===== src/rtl/rf_access_client.sv =====
// Issue-side client for the bypass register file: reserves read slots, allocates write names,
// captures operands, and frees write names in order. Optional stall counters under RF_CLIENT_PERF_EN.
module rf_access_client #(
  parameter int unsigned addr_width = 5,
  parameter int unsigned data_width = 32,
  parameter int unsigned name_width = 2
) (
  input  logic                  CLK,
  input  logic                  RST,
  input  logic                  REQ_VALID,
  output logic                  REQ_READY,
  input  logic [addr_width-1:0] REQ_RS1,
  input  logic [addr_width-1:0] REQ_RS2,
  input  logic [addr_width-1:0] REQ_RD,
  input  logic                  REQ_WEN,
  output logic                  OP_VALID,
  input  logic                  OP_READY,
  output logic [data_width-1:0] OP_A,
  output logic [data_width-1:0] OP_B,
  output logic [name_width-1:0] OP_WNAME,
  output logic                  OP_WEN,
  input  logic                  WB_VALID,
  input  logic [name_width-1:0] WB_NAME,
  input  logic [data_width-1:0] WB_DATA,
  output logic                  WB_ERR,
  output logic [addr_width-1:0] RF_ADDR_IN,
  output logic [addr_width-1:0] RF_ADDR_1,
  output logic [addr_width-1:0] RF_ADDR_2,
  output logic                  RF_ALLOC_E,
  output logic                  RF_RRESE_1,
  output logic                  RF_RRESE_2,
  input  logic                  RF_ALLOC_READY,
  input  logic                  RF_RRES_READY_1,
  input  logic                  RF_RRES_READY_2,
  input  logic [name_width-1:0] RF_NAME_OUT,
  input  logic [name_width-1:0] RF_RNAME_OUT_1,
  input  logic [name_width-1:0] RF_RNAME_OUT_2,
  output logic [name_width-1:0] RF_VALID_NAME_1,
  output logic [name_width-1:0] RF_VALID_NAME_2,
  input  logic                  RF_VALID_OUT_1,
  input  logic                  RF_VALID_OUT_2,
  output logic [name_width-1:0] RF_NAME_1,
  output logic [name_width-1:0] RF_NAME_2,
  input  logic [data_width-1:0] RF_D_OUT_1,
  input  logic [data_width-1:0] RF_D_OUT_2,
  output logic                  RF_FE_1,
  output logic                  RF_FE_2,
  output logic [name_width-1:0] RF_RD_F_1,
  output logic [name_width-1:0] RF_RD_F_2,
  output logic                  RF_WE_1,
  output logic [name_width-1:0] RF_NAME_IN_1,
  output logic [data_width-1:0] RF_D_IN_1,
  output logic                  RF_WFE,
  output logic [name_width-1:0] RF_W_F,
  input  logic                  RF_F_READY,
  output logic [31:0]           PERF_RES_STALL,
  output logic [31:0]           PERF_WAIT_STALL
);

  localparam int unsigned DEPTH = 1 << name_width;
  localparam int unsigned CNT_W = name_width + 1;

  typedef enum logic [1:0] {S_IDLE, S_RES, S_WAIT, S_OUT} state_e;

  state_e                  state_q, state_d;
  logic [addr_width-1:0]   rs1_q, rs1_d, rs2_q, rs2_d, rd_q, rd_d;
  logic                    wen_q, wen_d;
  logic [name_width-1:0]   rname1_q, rname1_d, rname2_q, rname2_d, wname_q, wname_d;
  logic                    cap_a_q, cap_a_d, cap_b_q, cap_b_d;
  logic [data_width-1:0]   op_a_q, op_a_d, op_b_q, op_b_d;
  logic                    wb_err_q, wb_err_d;
  logic [CNT_W-1:0]        count_q, count_d;
  logic [name_width-1:0]   head_q, head_d, tail_q, tail_d;
  logic [name_width-1:0]   fifo_q [DEPTH];
  logic [name_width-1:0]   fifo_d [DEPTH];
  logic [DEPTH-1:0]        outst_q, outst_d, written_q, written_d;

  logic go_c, qfull_c, push_c, pop_c, both_c, wfe_c;
  logic [name_width-1:0] head_name_c;

  assign qfull_c     = (count_q == CNT_W'(DEPTH));
  assign go_c        = RF_RRES_READY_1 & RF_RRES_READY_2 & (~wen_q | (RF_ALLOC_READY & ~qfull_c));
  assign both_c      = (cap_a_q | RF_VALID_OUT_1) & (cap_b_q | RF_VALID_OUT_2);
  assign head_name_c = fifo_q[head_q];
  assign wfe_c       = (count_q != '0) & written_q[head_name_c];
  assign push_c      = (state_q == S_RES) & go_c & wen_q;
  assign pop_c       = wfe_c & RF_F_READY;

  // Request sequencing: reserve, collect operands, hand off downstream.
  always_comb begin
    state_d    = state_q;
    rs1_d      = rs1_q;
    rs2_d      = rs2_q;
    rd_d       = rd_q;
    wen_d      = wen_q;
    rname1_d   = rname1_q;
    rname2_d   = rname2_q;
    wname_d    = wname_q;
    cap_a_d    = cap_a_q;
    cap_b_d    = cap_b_q;
    op_a_d     = op_a_q;
    op_b_d     = op_b_q;
    REQ_READY  = 1'b0;
    OP_VALID   = 1'b0;
    RF_RRESE_1 = 1'b0;
    RF_RRESE_2 = 1'b0;
    RF_ALLOC_E = 1'b0;
    RF_FE_1    = 1'b0;
    RF_FE_2    = 1'b0;
    unique case (state_q)
      S_IDLE: begin
        REQ_READY = 1'b1;
        if (REQ_VALID) begin
          rs1_d   = REQ_RS1;
          rs2_d   = REQ_RS2;
          rd_d    = REQ_RD;
          wen_d   = REQ_WEN;
          state_d = S_RES;
        end
      end
      S_RES: begin
        if (go_c) begin
          RF_RRESE_1 = 1'b1;
          RF_RRESE_2 = 1'b1;
          RF_ALLOC_E = wen_q;
          rname1_d   = RF_RNAME_OUT_1;
          rname2_d   = RF_RNAME_OUT_2;
          if (wen_q) wname_d = RF_NAME_OUT;
          cap_a_d    = 1'b0;
          cap_b_d    = 1'b0;
          state_d    = S_WAIT;
        end
      end
      S_WAIT: begin
        if (!cap_a_q && RF_VALID_OUT_1) begin
          op_a_d  = RF_D_OUT_1;
          cap_a_d = 1'b1;
        end
        if (!cap_b_q && RF_VALID_OUT_2) begin
          op_b_d  = RF_D_OUT_2;
          cap_b_d = 1'b1;
        end
        if (both_c) begin
          RF_FE_1 = 1'b1;
          RF_FE_2 = 1'b1;
          state_d = S_OUT;
        end
      end
      S_OUT: begin
        OP_VALID = 1'b1;
        if (OP_READY) state_d = S_IDLE;
      end
      default: state_d = S_IDLE;
    endcase
  end

  // Writeback tracking and in-order free queue; push, pop and writeback are independent.
  always_comb begin
    outst_d   = outst_q;
    written_d = written_q;
    head_d    = head_q;
    tail_d    = tail_q;
    count_d   = count_q;
    fifo_d    = fifo_q;
    wb_err_d  = wb_err_q;
    if (RF_WE_1) written_d[WB_NAME] = 1'b1;
    if (WB_VALID && !outst_q[WB_NAME]) wb_err_d = 1'b1;
    if (pop_c) begin
      outst_d[head_name_c]   = 1'b0;
      written_d[head_name_c] = 1'b0;
      head_d                 = head_q + name_width'(1);
    end
    if (push_c) begin
      outst_d[RF_NAME_OUT]   = 1'b1;
      written_d[RF_NAME_OUT] = 1'b0;
      fifo_d[tail_q]         = RF_NAME_OUT;
      tail_d                 = tail_q + name_width'(1);
    end
    unique case ({push_c, pop_c})
      2'b10:   count_d = count_q + CNT_W'(1);
      2'b01:   count_d = count_q - CNT_W'(1);
      default: count_d = count_q;
    endcase
  end

  always_ff @(posedge CLK) begin
    if (RST) begin
      state_q   <= S_IDLE;
      rs1_q     <= '0;
      rs2_q     <= '0;
      rd_q      <= '0;
      wen_q     <= 1'b0;
      rname1_q  <= '0;
      rname2_q  <= '0;
      wname_q   <= '0;
      cap_a_q   <= 1'b0;
      cap_b_q   <= 1'b0;
      op_a_q    <= '0;
      op_b_q    <= '0;
      wb_err_q  <= 1'b0;
      count_q   <= '0;
      head_q    <= '0;
      tail_q    <= '0;
      outst_q   <= '0;
      written_q <= '0;
      for (int i = 0; i < int'(DEPTH); i++) fifo_q[i] <= '0;
    end else begin
      state_q   <= state_d;
      rs1_q     <= rs1_d;
      rs2_q     <= rs2_d;
      rd_q      <= rd_d;
      wen_q     <= wen_d;
      rname1_q  <= rname1_d;
      rname2_q  <= rname2_d;
      wname_q   <= wname_d;
      cap_a_q   <= cap_a_d;
      cap_b_q   <= cap_b_d;
      op_a_q    <= op_a_d;
      op_b_q    <= op_b_d;
      wb_err_q  <= wb_err_d;
      count_q   <= count_d;
      head_q    <= head_d;
      tail_q    <= tail_d;
      outst_q   <= outst_d;
      written_q <= written_d;
      fifo_q    <= fifo_d;
    end
  end

  assign OP_A            = op_a_q;
  assign OP_B            = op_b_q;
  assign OP_WNAME        = wname_q;
  assign OP_WEN          = wen_q;
  assign WB_ERR          = wb_err_q;
  assign RF_ADDR_IN      = rd_q;
  assign RF_ADDR_1       = rs1_q;
  assign RF_ADDR_2       = rs2_q;
  assign RF_VALID_NAME_1 = rname1_q;
  assign RF_VALID_NAME_2 = rname2_q;
  assign RF_NAME_1       = rname1_q;
  assign RF_NAME_2       = rname2_q;
  assign RF_RD_F_1       = rname1_q;
  assign RF_RD_F_2       = rname2_q;
  assign RF_WE_1         = WB_VALID & outst_q[WB_NAME];
  assign RF_NAME_IN_1    = WB_NAME;
  assign RF_D_IN_1       = WB_DATA;
  assign RF_WFE          = wfe_c;
  assign RF_W_F          = head_name_c;

`ifdef RF_CLIENT_PERF_EN
  logic [31:0] res_stall_q, wait_stall_q;

  // Saturating stall counters.
  always_ff @(posedge CLK) begin
    if (RST) begin
      res_stall_q  <= '0;
      wait_stall_q <= '0;
    end else begin
      if ((state_q == S_RES) && !go_c && (res_stall_q != '1))
        res_stall_q <= res_stall_q + 32'd1;
      if ((state_q == S_WAIT) && !both_c && (wait_stall_q != '1))
        wait_stall_q <= wait_stall_q + 32'd1;
    end
  end

  assign PERF_RES_STALL  = res_stall_q;
  assign PERF_WAIT_STALL = wait_stall_q;
`else
  assign PERF_RES_STALL  = '0;
  assign PERF_WAIT_STALL = '0;
`endif

endmodule


===== config.mk =====
export PLATFORM = ihp-sg13g2
export DESIGN_NAME = rf_access_client
export DESIGN_NICKNAME = d
export VERILOG_FILES = /design/src/rtl/rf_access_client.sv
export SDC_FILE = /design/constraint.sdc
export NUM_CORES = 1
export LEC_CHECK = 0
export BUFFER_PORTS_ARGS = -buffer_cell sg13g2_buf_2
export CAP_MARGIN = 25
export CORE_MARGIN = 18
export CORE_UTILIZATION = 42
export CTS_BUF_LIST = sg13g2_buf_16
export CTS_CLUSTER_SIZE = 7
export DETAILED_ROUTE_END_ITERATION = 8
export PLACE_DENSITY = 0.77
export SLEW_MARGIN = 5
export SYNTH_ARGS = -nofsm -noshare
export SYNTH_HDL_FRONTEND = slang
export SYNTH_SLANG_ARGS = --single-unit

===== constraint.sdc =====
create_clock -name CLK -period 1.4 [get_ports CLK]
set_input_delay 0.28 -clock CLK [delete_from_list [all_inputs] [get_ports CLK]]
set_output_delay 0.28 -clock CLK [all_outputs]
set_load 0.005 [all_outputs]

Word-level counts from Yosys, hierarchy flattened

Index checks and enable logic that the tools add are counted.
Widths: inputs -> output; s select.

Add/subtract/negate cells: 4
Order comparisons: 9
Equal/unequal tests: 12
Muxes and demuxes: 40
Bitwise gates (word level): 23
Reductions and logical operators: 22

Operator list:

| operator            | number |
|---|---|
| $mux 4              | 5 |
| $mux 1              | 16 |
| $mux 2              | 7 |
| $and 4x4->4         | 3 |
| $ne 2x2->1 const B  | 6 |
| $and 1x1->1         | 9 |
| $lt 2x3->1 const B  | 3 |
| $reduce_and 3->1    | 3 |
| $bwmux 8            | 1 |
| $not 4->4           | 2 |
| $or 4x4->4          | 2 |
| $pmux 2 s4          | 1 |
| $reduce_and 2->1    | 4 |
| $logic_and 1x1->1   | 7 |
| $demux 1 s2         | 3 |
| $eq 2x2->1 const B  | 3 |
| $ge 2x1->1 const B  | 3 |
| $ge 3x3->1 const B  | 2 |
| $not 2->3           | 2 |
| $pmux 3 s2          | 1 |
| $add 2x1->2 const B | 2 |
| $bmux 1 s2          | 2 |
| $bmux 2 s2          | 1 |
| $demux 2 s2         | 1 |
| other kinds (13)    | 21 |

Flip-flop bits (word level): 114
Input port bits: 131
Output and inout port bits: 204
Logic and storage cells: 132

Logic depth before layout (Yosys ltp)

Gate-level depths: netlist of run 1.

Depth after elaboration: 13
Depth in mapped cells: 10
Mapped depth without buffers: 7

Worst setup path before layout of run 1

No wires, ideal clock.

Kind: register to register
Start: register head_q[0]
End: register count_q[1]
Data arrival time: 1185 ps
Slack: 93 ps
Stages on the path, launching flop included: 7
Period minus slack after synthesis: 1307 ps
Path through: dfrbpq_1 -> mux4_1 -> mux4_1 -> nand2_2 -> and2_1 -> a21oi_1 -> mux2_1

Longest elaborated chain between the ends: 10
Elaborated cells on any way between the ends: 12

Ends and longest elaborated chain:

| element                                         | line | RTL |
|---|---|---|
| start: declaration                              | 73   | `logic [name_width-1:0] head_q, head_d, tail_q, tail_d;` |
| start signal: assignment                        | 202  | `head_q <= '0;` |
| start signal: assignment                        | 222  | `head_q <= head_d;` |
| $not 2->3 (not written as such) (*)             | 84   | `assign head_name_c = fifo_q[head_q];` |
| $bmux 2 s2 (*)                                  | 84   |  |
| $mux 2 (not written as such) (*) (2 in series)  | 84   |  |
| via RF_W_F[1]                                   | 54   | `output logic [name_width-1:0] RF_W_F,` |
| $bmux 1 s2 (*)                                  | 85   | `assign wfe_c = (count_q != '0) & written_q[head_name_c];` |
| $mux 1 (not written as such) (*)                | 85   |  |
| $and 1x1->1 (*)                                 | 85   |  |
| $and 1x1->1 (*)                                 | 87   | `assign pop_c = wfe_c & RF_F_READY;` |
| $eq 2x1->1 or $eq 2x2->1 (tied branches)        | 179  | `unique case ({push_c, pop_c})` |
| $pmux 3 s2 or $reduce_bool 2->1 (tied branches) | --   |  |
| end signal: assignment                          | 221  | `count_q <= count_d;` |
| end: declaration                                | 72   | `logic [CNT_W-1:0] count_q, count_d;` |

The timed path passes the listed nets; every way through them passes the cells marked *. The select of a mux whose other input is x is not followed.
A chain may end at the register's enable or synchronous reset.

Final worst setup path of run 1

Start: register head_q[0]
End: output port RF_WFE

Longest elaborated chain between the ends: 7

Ends and longest elaborated chain:

| element                                    | line | RTL |
|---|---|---|
| $not 2->3 (not written as such)            | 84   |  |
| $bmux 2 s2                                 | 84   |  |
| $mux 2 (not written as such) (2 in series) | 84   |  |
| $bmux 1 s2                                 | 85   |  |
| $mux 1 (not written as such)               | 85   |  |
| $and 1x1->1                                | 85   |  |
| end: declaration                           | 53   | `output logic RF_WFE,` |

Every way passes these cells. The select of a mux whose other input is x is not followed.

==> results of run 1 <==
## through the flow
step	cells	instance area [sq um]	power, mW
floorplan	829	11510	4.785
global route	1020	15210	11.92
CTS	1016	15120	11.67
detailed placement	947	12760	4.932
global placement	947	12760	4.924
finish	1020	15210	11.64
## layout by cell type (no fill, tap or decap), drive strengths merged, types with 6 or more instances in the layout
cell      n
mux2     14
nand2b    6
tielo    64
nor2     16
tiehi   114
dfrbpq  114
nand2   176
a21oi    97
o21ai     8
nor3     10
inv      29
nor2b    18
buf     322
## routing by layer
layer	part of all wire, %	global-route usage (%)	up-vias
Metal5	0	0	-
Metal4	1.9	0.06076	0
Metal3	44	14.55	67
Metal2	54	21.97	2130
Metal1	-	-	2647
## flip-flops by register name, indices dropped and copies added (netlist names), 4 cells and up
signal / count
OP_A: 32
OP_B: 32
RF_ADDR_1: 5
RF_ADDR_2: 5
RF_ADDR_IN: 5
fifo_q: 8
outst_q: 4
written_q: 4
## timing repair
action	4_1_cts	5_1_grt
endpoints found under the hold margin	0	0
endpoints found under the setup margin	6	7
setup buffers	6	4
pin swaps	5	4
gates resized for setup	6	7
## power groups by stage
stage	clock, mW	sequential [mW]	combinational (mW)
floorplan	0	4.55	0.238
finish	6.72	4.52	0.402
global placement	0	4.55	0.374
global route	6.94	4.53	0.453
CTS	6.76	4.52	0.386
detailed placement	0	4.55	0.379
## final timing paths
check / slack [ps] / end / cells after the start
setup / recovery: -30 / RF_WFE / 4
hold / removal: 170 / OP_B[20] / 3
setup reg to reg: 70 / count_q[1] / 7
hold reg to reg: 290 / RF_ADDR_1[2] / 2
## cell type report
| class | instances | area, sq um |
|---|---|---|
| Timing Repair Buffer | 273 | 2497 |
| Clock buffer | 49 | 2223 |
| Multi-Input combinational cell | 377 | 3431 |
| Clock inverter | 14 | 76.20 |
| Inverter | 15 | 99.79 |
| Fill cell | 1234 | 8894 |
| Tie cell | 178 | 1292 |
| Sequential cell | 114 | 5590 |
## kinds of logic after synthesis
group           Yosys count  synth area share, %
simple gates            245                18.82
xor+xnor                  5               0.7093
mux                      18                3.972
compound gates          109                9.842
other cells               2               0.1419
buf+inv                 160                11.93
flops                   114                54.58
## critical path: stages (launching register included)
cell	delay (ps)
dfrbpq_2	210
mux4_1	250
mux4_1	220
nor2b_1	100
buf_2	80
==> flow_metrics.env, run 1 <==
export IMPL_crit_path_end_kind="primary output"
export IMPL_cts_hold_buf=0
export IMPL_critPathLaunchType="register"
export IMPL_startpoint="head_q[0]"
export IMPL_final_max_slew_viol_count=0
export IMPL_seqPwrFrac_pct=38.9
export IMPL_power_leakage_nw=672.3
export IMPL_drc_errors=0
export IMPL_finalSetupTns_ps=-33.78
export IMPL_syn_area_sq_um=10230
export IMPL_grt_pass1_vias=5138
export IMPL_routed_wl_metal3_mm=11.11
export IMPL_layout_drive_gt1_share_pct=27.94
export IMPL_coreArea_sq_um=24100
export IMPL_clkSinkCount=114
export IMPL_power_per_cell_area_nw_per_um2=765.5
export IMPL_holdWs_ps=165.2
export IMPL_hpwl_mm=19.94
export IMPL_drv_cap=0
export IMPL_pre_cts_slack_ps=70.69
export IMPL_ys_seq_area_share_pct=54.58
export IMPL_io_pins=335
export IMPL_synthTopCellsByCount="175 x nand2_1, 139 x buf_1, 114 x dfrbpq_1"
export IMPL_drt_pass1_iter_count=4
export IMPL_antenna_cells=0
export IMPL_grtUsageTotal_pct=8.944
export IMPL_vias=4844
export IMPL_clockBufferDepth=3
export IMPL_cts_tree="built"
export IMPL_cp_max_fo=3
export IMPL_insertion_delay_ps=290
export IMPL_cp_required_ps=1120
export IMPL_holdCritStartpoint="RF_D_OUT_2[20]"
export IMPL_ant_nets=0
export IMPL_nets=1139
export IMPL_grt_start_max_net_pins=17
export IMPL_yosysTopAreaCell="dfrbpq_1"
export IMPL_initial_utilization_pct=42.45
export IMPL_routedLengthmetal2_mm=13.50
export IMPL_slew_headroom_pct=85.34
export IMPL_rsz0062_at_grt="true"
export IMPL_synth_most_common_cell="nand2_1"
export IMPL_routed_wl_mm=25.09
export IMPL_syn2layout_area_growth_pct=48.64
export IMPL_hold_class="input port to register"
export IMPL_root_buffer="buf_16"
export IMPL_grt_first_pass_wirelength_mm=36.76
export IMPL_finalHoldViolCount=0
export IMPL_fin_ws_ps=-33.78
export IMPL_syn_inst=653
export IMPL_ys_flop_type="dfrbpq_1"
export IMPL_synthTopCellsByArea="dfrbpq_1 55%, nand2_1 12%, buf_1 9.9%"
export IMPL_grt_antenna_before_repair=0
export IMPL_rows=41
export IMPL_gp_congestion=0.5763
export IMPL_routedWlPerCell_um=24.60
export IMPL_cts_clk_slew_worst_paths_ps=20
export IMPL_crit_type="register to primary output"
export IMPL_die_w_um=192.1
export IMPL_timing_fmax_ghz=0.6975
export IMPL_htreeDepth=5
export IMPL_first_iter_violations=257
export IMPL_synth_top_area_share_pct=54.58
export IMPL_grt_overflow_total=0
export IMPL_wl_metal4_um=482
export IMPL_power_switching_mw=1.879
export IMPL_timing_rr_start="head_q[0]"
export IMPL_status="finished with violations"
export IMPL_yosysWarningCount=1
export IMPL_ir_drop_v=0.01773
export IMPL_setup_viol=1
export IMPL_syn_avg_cell_area_sq_um=15.67
export IMPL_synth_cell_types=32
export IMPL_die_area_sq_um=36890
export IMPL_period_needed_ps=1434
export IMPL_p_clk_share_pct=57.7
export IMPL_finalCoreUtilization_pct=63.10
export IMPL_tapCellCount=0
export IMPL_power_share_switching_pct=16.14
export IMPL_cp_arrival_ps=1150
export IMPL_fin_crit_sh_pct=102.4
export IMPL_worst_pin_slew_ps=367.7
export IMPL_drv_fanout=1
export IMPL_intPower_mw=9.762
export IMPL_p_comb_share_pct=3.5
export IMPL_skew_ps=11.90
export IMPL_portBuffers=206
export IMPL_violations="max-fanout violations, negative setup slack"
export IMPL_viasPerCell=4.749
export IMPL_cts_buffers=49
export IMPL_synth_seq_cells=114
export IMPL_die_height_um=192.1
No activity file was read; power rests on OpenSTA's default activity.
==> inputs of run 2 (changes only) <==
ABC_CLOCK_PERIOD_IN_PS = 1400   (was default)
CORE_ASPECT_RATIO = 0.6   (was default)
==> run 2 against run 1 <==
Compared with the run above:
- the run still ends with max-fanout violations, negative setup slack unresolved
- clock skew down 5.1 ps
- global-route usage about the same
- largest power group unchanged
- clock power about the same
==> flow_metrics.env, run 2 (synthesis gave the netlist of run 1 again) <==
export IMPL_status="finished with violations"
export IMPL_violations="max-fanout violations, negative setup slack"
export IMPL_drv_fanout=1
export IMPL_slowest_delay_ps=260
export IMPL_cts_clk_slew_worst_paths_ps=20
export IMPL_final_cell_mix="213 x buf_2, 174 x nand2_1, 114 x tiehi"
export IMPL_cts_hold_buf=0
export IMPL_vias=4941
export IMPL_grt_pass1_vias=5363
export IMPL_hold_class="input port to register"
export IMPL_period_needed_ps=1445
export IMPL_cp_max_fo=3
export IMPL_coreArea_sq_um=23570
export IMPL_placed_cell_area_sq_um=12760
export IMPL_grt_overflow_total=0
export IMPL_wl_metal4_um=218
export IMPL_cts_tree="built"
export IMPL_crit_path_top_delay_cell="mux4_1"
export IMPL_fin_crit_sh_pct=103.2
export IMPL_routedLengthmetal2_mm=13.40
export IMPL_slew_headroom_pct=86.89
export IMPL_hpwl_mm=20.38
export IMPL_insertion_delay_ps=280
export IMPL_routed_wl_mm=25.94
export IMPL_power_per_cell_area_nw_per_um2=763.5
export IMPL_final_common_cell="buf_2"
export IMPL_portBuffers=206
export IMPL_first_iter_violations=252
export IMPL_path_cells="mux4_1, mux4_1, nor2b_2, buf_2"
export IMPL_tapCellCount=0
export IMPL_critPathLaunchType="register"
export IMPL_routedWlPerCell_um=25.11
export IMPL_clockBufferDepth=3
export IMPL_initial_utilization_pct=43.41
export IMPL_drv_cap=0
export IMPL_finalCoreUtilization_pct=64.76
export IMPL_timing_fmax_ghz=0.6919
export IMPL_grt_start_max_net_pins=17
export IMPL_crit_type="register to primary output"
export IMPL_ir_drop_v=0.01500
export IMPL_skew_ps=6.811
export IMPL_cp_arrival_ps=1170
export IMPL_cp_required_ps=1120
export IMPL_routed_top_layer="Metal5"
export IMPL_crit_path_end_kind="primary output"
export IMPL_routed_wl_metal3_mm=12.31
export IMPL_rsz0062_at_grt="true"
export IMPL_root_buffer="buf_16"
export IMPL_final_max_slew_viol_count=0
export IMPL_ant_nets=0
export IMPL_clkSinkCount=114
export IMPL_viasPerCell=4.783
export IMPL_htreeDepth=5
export IMPL_grt_antenna_before_repair=0
export IMPL_grtUsageTotal_pct=8.912
export IMPL_holdWs_ps=167.2
export IMPL_drc_errors=0
export IMPL_stdcell_area_sq_um=15260
export IMPL_die_area_sq_um=37260
export IMPL_setup_viol=1
export IMPL_path_common_cell="mux4_1"
export IMPL_nets=1152
export IMPL_grt_first_pass_wirelength_mm=37.68
export IMPL_die_height_um=156.9
export IMPL_gp_congestion=0.5947
export IMPL_worst_pin_slew_ps=328.7
export IMPL_drt_pass1_iter_count=4
export IMPL_n_fill_cell=1206
export IMPL_power_mw=11.65
export IMPL_cts_buffers=49
export IMPL_antenna_cells=0
export IMPL_die_w_um=237.5
export IMPL_power_leakage_nw=629.9
export IMPL_syn2layout_area_growth_pct=49.18
export IMPL_fin_ws_ps=-45.38
export IMPL_finalHoldViolCount=0
export IMPL_io_pins=335
export IMPL_layout_drive_gt1_share_pct=27.69
export IMPL_rows=31
[run 2: changes by cell type in the layout (fill, tap and decap cells not counted), sizes merged]
cell / before / now
buf: 322 / 335
[run 2: worst max-delay path: cells and delay by family (launching register included)]
| family | cells | cell delay [ps] |
|---|---|---|
| mux | 2 | 490 |
| flops | 1 | 200 |
| simple gates | 1 | 110 |
| buf+inv | 1 | 80 |
[run 2: metrics by stage]
step                setup WS [ps]  TNS, ps  std cells
floorplan                   93.20        0        829
global placement            76.73        0        954
detailed placement          41.41        0        954
CTS                        -48.87   -48.87       1025
global route               -118.6   -292.8       1033
finish                     -45.38   -45.38       1033
[run 2: where the power goes]
group          internal [mW]  total [mW]  switching, mW
Clock                   5.09        6.72           1.63
Sequential              4.50        4.52         0.0234
Combinational          0.172       0.409          0.237
[run 2: layer usage]
metal | GRT usage (%) | up-vias
Metal4 | 0 | 6
Metal5 | 0 | -
Metal3 | 15.75 | 64
Metal1 | - | 2676
Metal2 | 20.36 | 2195
[run 2: final timing paths]
kind | start | endpoint | slack [ps] | depth (start not counted)
worst max-delay path | head_q[0] | RF_WFE | -50 | 4
worst min-delay path | RF_D_OUT_2[21] | OP_B[21] | 170 | 3
worst max register to register | head_q[0] | count_q[1] | 20 | 7
worst min register to register | WB_ERR | WB_ERR | 280 | 2
[run 2: layout make-up]
class / instances / area [sq um] / area share, %
sequential: 114 / 5588 / 36.61
clock buffer: 49 / 2223 / 14.56
inverter: 15 / 96.16 / 0.6301
clock inverter: 14 / 76.20 / 0.4993
tie: 178 / 1292 / 8.464
timing repair buffer: 286 / 2542 / 16.65
multi-input combinational: 377 / 3446 / 22.57
[run 2: repair_timing]
action / CTS / global route
setup buffers: 8 / 9
setup endpoints to repair: 6 / 21
cloned: 0 / 0
pin swaps: 5 / 4
resized for setup: 11 / 7
==> inputs of run 3 (changes only) <==
SETUP_SLACK_MARGIN = 0.4   (was default)
==> run 3 against run 2 <==
Compared with the run above:
- the run still ends with max-fanout violations, negative setup slack unresolved
- clock power increased by 1%
- first-iteration DRC count increased by 26%
- sequential cell count unchanged
- utilization increased by 13 points
- critical path type is now register to register
==> flow_metrics.env, run 3 (synthesis gave the netlist of run 1 again) <==
export IMPL_final_max_slew_viol_count=0
export IMPL_insertion_delay_ps=280
export IMPL_viasPerCell=5.131
export IMPL_grtUsageTotal_pct=10.14
export IMPL_io_pins=335
export IMPL_tapCellCount=0
export IMPL_die_height_um=156.9
export IMPL_die_area_sq_um=37260
export IMPL_power_per_cell_area_nw_per_um2=657.2
export IMPL_hold_class="input port to register"
export IMPL_slowest_delay_ps=230
export IMPL_hpwl_mm=20.49
export IMPL_drv_cap=0
export IMPL_syn2layout_area_growth_pct=78.26
export IMPL_final_common_cell="buf_2"
export IMPL_fin_crit_sh_pct=103.8
export IMPL_drt_pass1_iter_count=6
export IMPL_violations="max-fanout violations, negative setup slack"
export IMPL_grt_pass1_vias=5769
export IMPL_portBuffers=206
export IMPL_vias=5567
export IMPL_pre_cts_slack_ps=38.12
export IMPL_slew_headroom_pct=87.38
export IMPL_drv_fanout=1
export IMPL_crit_path_end_kind="register"
export IMPL_crit_type="register to register"
export IMPL_cp_max_fo=6
export IMPL_clockBufferDepth=3
export IMPL_grt_overflow_total=0
export IMPL_initial_utilization_pct=43.41
export IMPL_routedWlPerCell_um=30.71
export IMPL_cts_buffers=49
export IMPL_cts_tree="built"
export IMPL_final_cell_mix="222 x buf_2, 114 x tiehi, 111 x nand2_2"
export IMPL_cp_arrival_ps=1610
export IMPL_multi_input_area_sq_um=4389
export IMPL_layout_drive_gt1_share_pct=53.00
export IMPL_place_inst=953
export IMPL_htreeDepth=5
export IMPL_root_buffer="buf_16"
export IMPL_skew_ps=6.918
export IMPL_coreArea_sq_um=23570
export IMPL_cp_required_ps=1550
export IMPL_routed_wl_mm=33.32
export IMPL_cts_hold_buf=0
export IMPL_ir_drop_v=0.01239
export IMPL_rsz0062_at_grt="true"
export IMPL_status="finished with violations"
export IMPL_ant_nets=0
export IMPL_grt_antenna_before_repair=0
export IMPL_worst_pin_slew_ps=316.5
export IMPL_timing_fmax_ghz=0.6878
export IMPL_finalSetupTns_ps=-172.5
export IMPL_power_leakage_nw=550.6
export IMPL_nets=1204
export IMPL_regArea_sq_um=5597
export IMPL_path_delay_family="simple AND/OR/NAND/NOR gates"
export IMPL_crit_path_top_delay_cell="a21o_2"
export IMPL_drc_errors=0
export IMPL_instances_no_fill=1085
export IMPL_placed_cell_area_sq_um=12780
export IMPL_cts_clk_slew_worst_paths_ps=20
export IMPL_period_needed_ps=1454
export IMPL_critPathLaunchType="register"
export IMPL_first_iter_violations=318
export IMPL_fin_ws_ps=-53.84
export IMPL_die_w_um=237.5
export IMPL_gp_congestion=0.5741
export IMPL_grt_start_max_net_pins=17
export IMPL_path_cells="nor2b_2, nand4_1, a21o_2, inv_8, buf_8, buf_16, nand3b_1, mux2_1, nor2b_1"
export IMPL_setup_viol=6
export IMPL_path_buf_inv=3
export IMPL_stdcell_area_sq_um=18240
export IMPL_clkSinkCount=114
export IMPL_n_fill_cell=862
export IMPL_finalHoldViolCount=0
export IMPL_antenna_cells=0
export IMPL_rows=31
export IMPL_grt_first_pass_wirelength_mm=42.90
-- run 3: cell types whose count changed in the layout (fill, tap and decap cells not counted), sizes merged --
cell,change
buf,+52
-- run 3: path summary, 6_finish.rpt --
check / start / endpoint / slack (ps) / cells after the start
worst max-delay path: state_q[0] / fifo_q[4] / -50 / 9
worst max register to register: state_q[0] / fifo_q[4] / -50 / 9
worst min-delay path: RF_D_OUT_1[2] / OP_A[2] / 170 / 3
worst min register to register: WB_ERR / WB_ERR / 290 / 2
-- run 3: cell type report --
class                      instances  area share (%)
tie                              178           7.083
sequential                       114           30.69
clock buffer                      49           12.19
clock inverter                    14          0.4178
timing repair buffer             338           25.03
inverter                          15          0.5273
multi-input combinational        377           24.06
-- run 3: routing by layer --
metal	vias to the layer above	wire (um)	GRT usage (%)
Metal5	-	23	0
Metal4	3	1070	0.1425
Metal3	147	13990	16.52
Metal2	2638	18240	24.82
Metal1	2779	-	-
-- run 3: per-stage QoR --
step	hold slack [ps]	power, mW	util, %
floorplan	269.3	4.788	-
global placement	275.7	4.930	54.23
detailed placement	278.5	4.937	54.23
CTS	144.9	11.79	72.33
global route	142.5	12.22	77.39
finish	170.9	11.99	77.39
-- run 3: worst register-to-register path, stage delays in order (launching register included) --
cell	delay, ps
dfrbpq_2	200
nor2b_2	130
nand4_1	160
a21o_2	230
inv_8	40
buf_8	70
buf_16	70
nand3b_1	160
mux2_1	180
nor2b_1	90
-- run 3: repair_timing --
| action | CTS | global route |
|---|---|---|
| endpoints found under the hold margin | 0 | 0 |
| pin swaps | 86 | 93 |
| setup buffers | 51 | 18 |
| resized for setup | 263 | 121 |
| endpoints found under the setup margin | 124 | 124 |
-- run 3: power breakdown --
| part | total (mW) | switching, mW | internal, mW |
|---|---|---|---|
| logic | 0.651 | 0.336 | 0.315 |
| registers | 4.53 | 0.0290 | 4.50 |
| clock network | 6.80 | 1.71 | 5.09 |
| total | 12.0 | 2.08 | 9.91 |
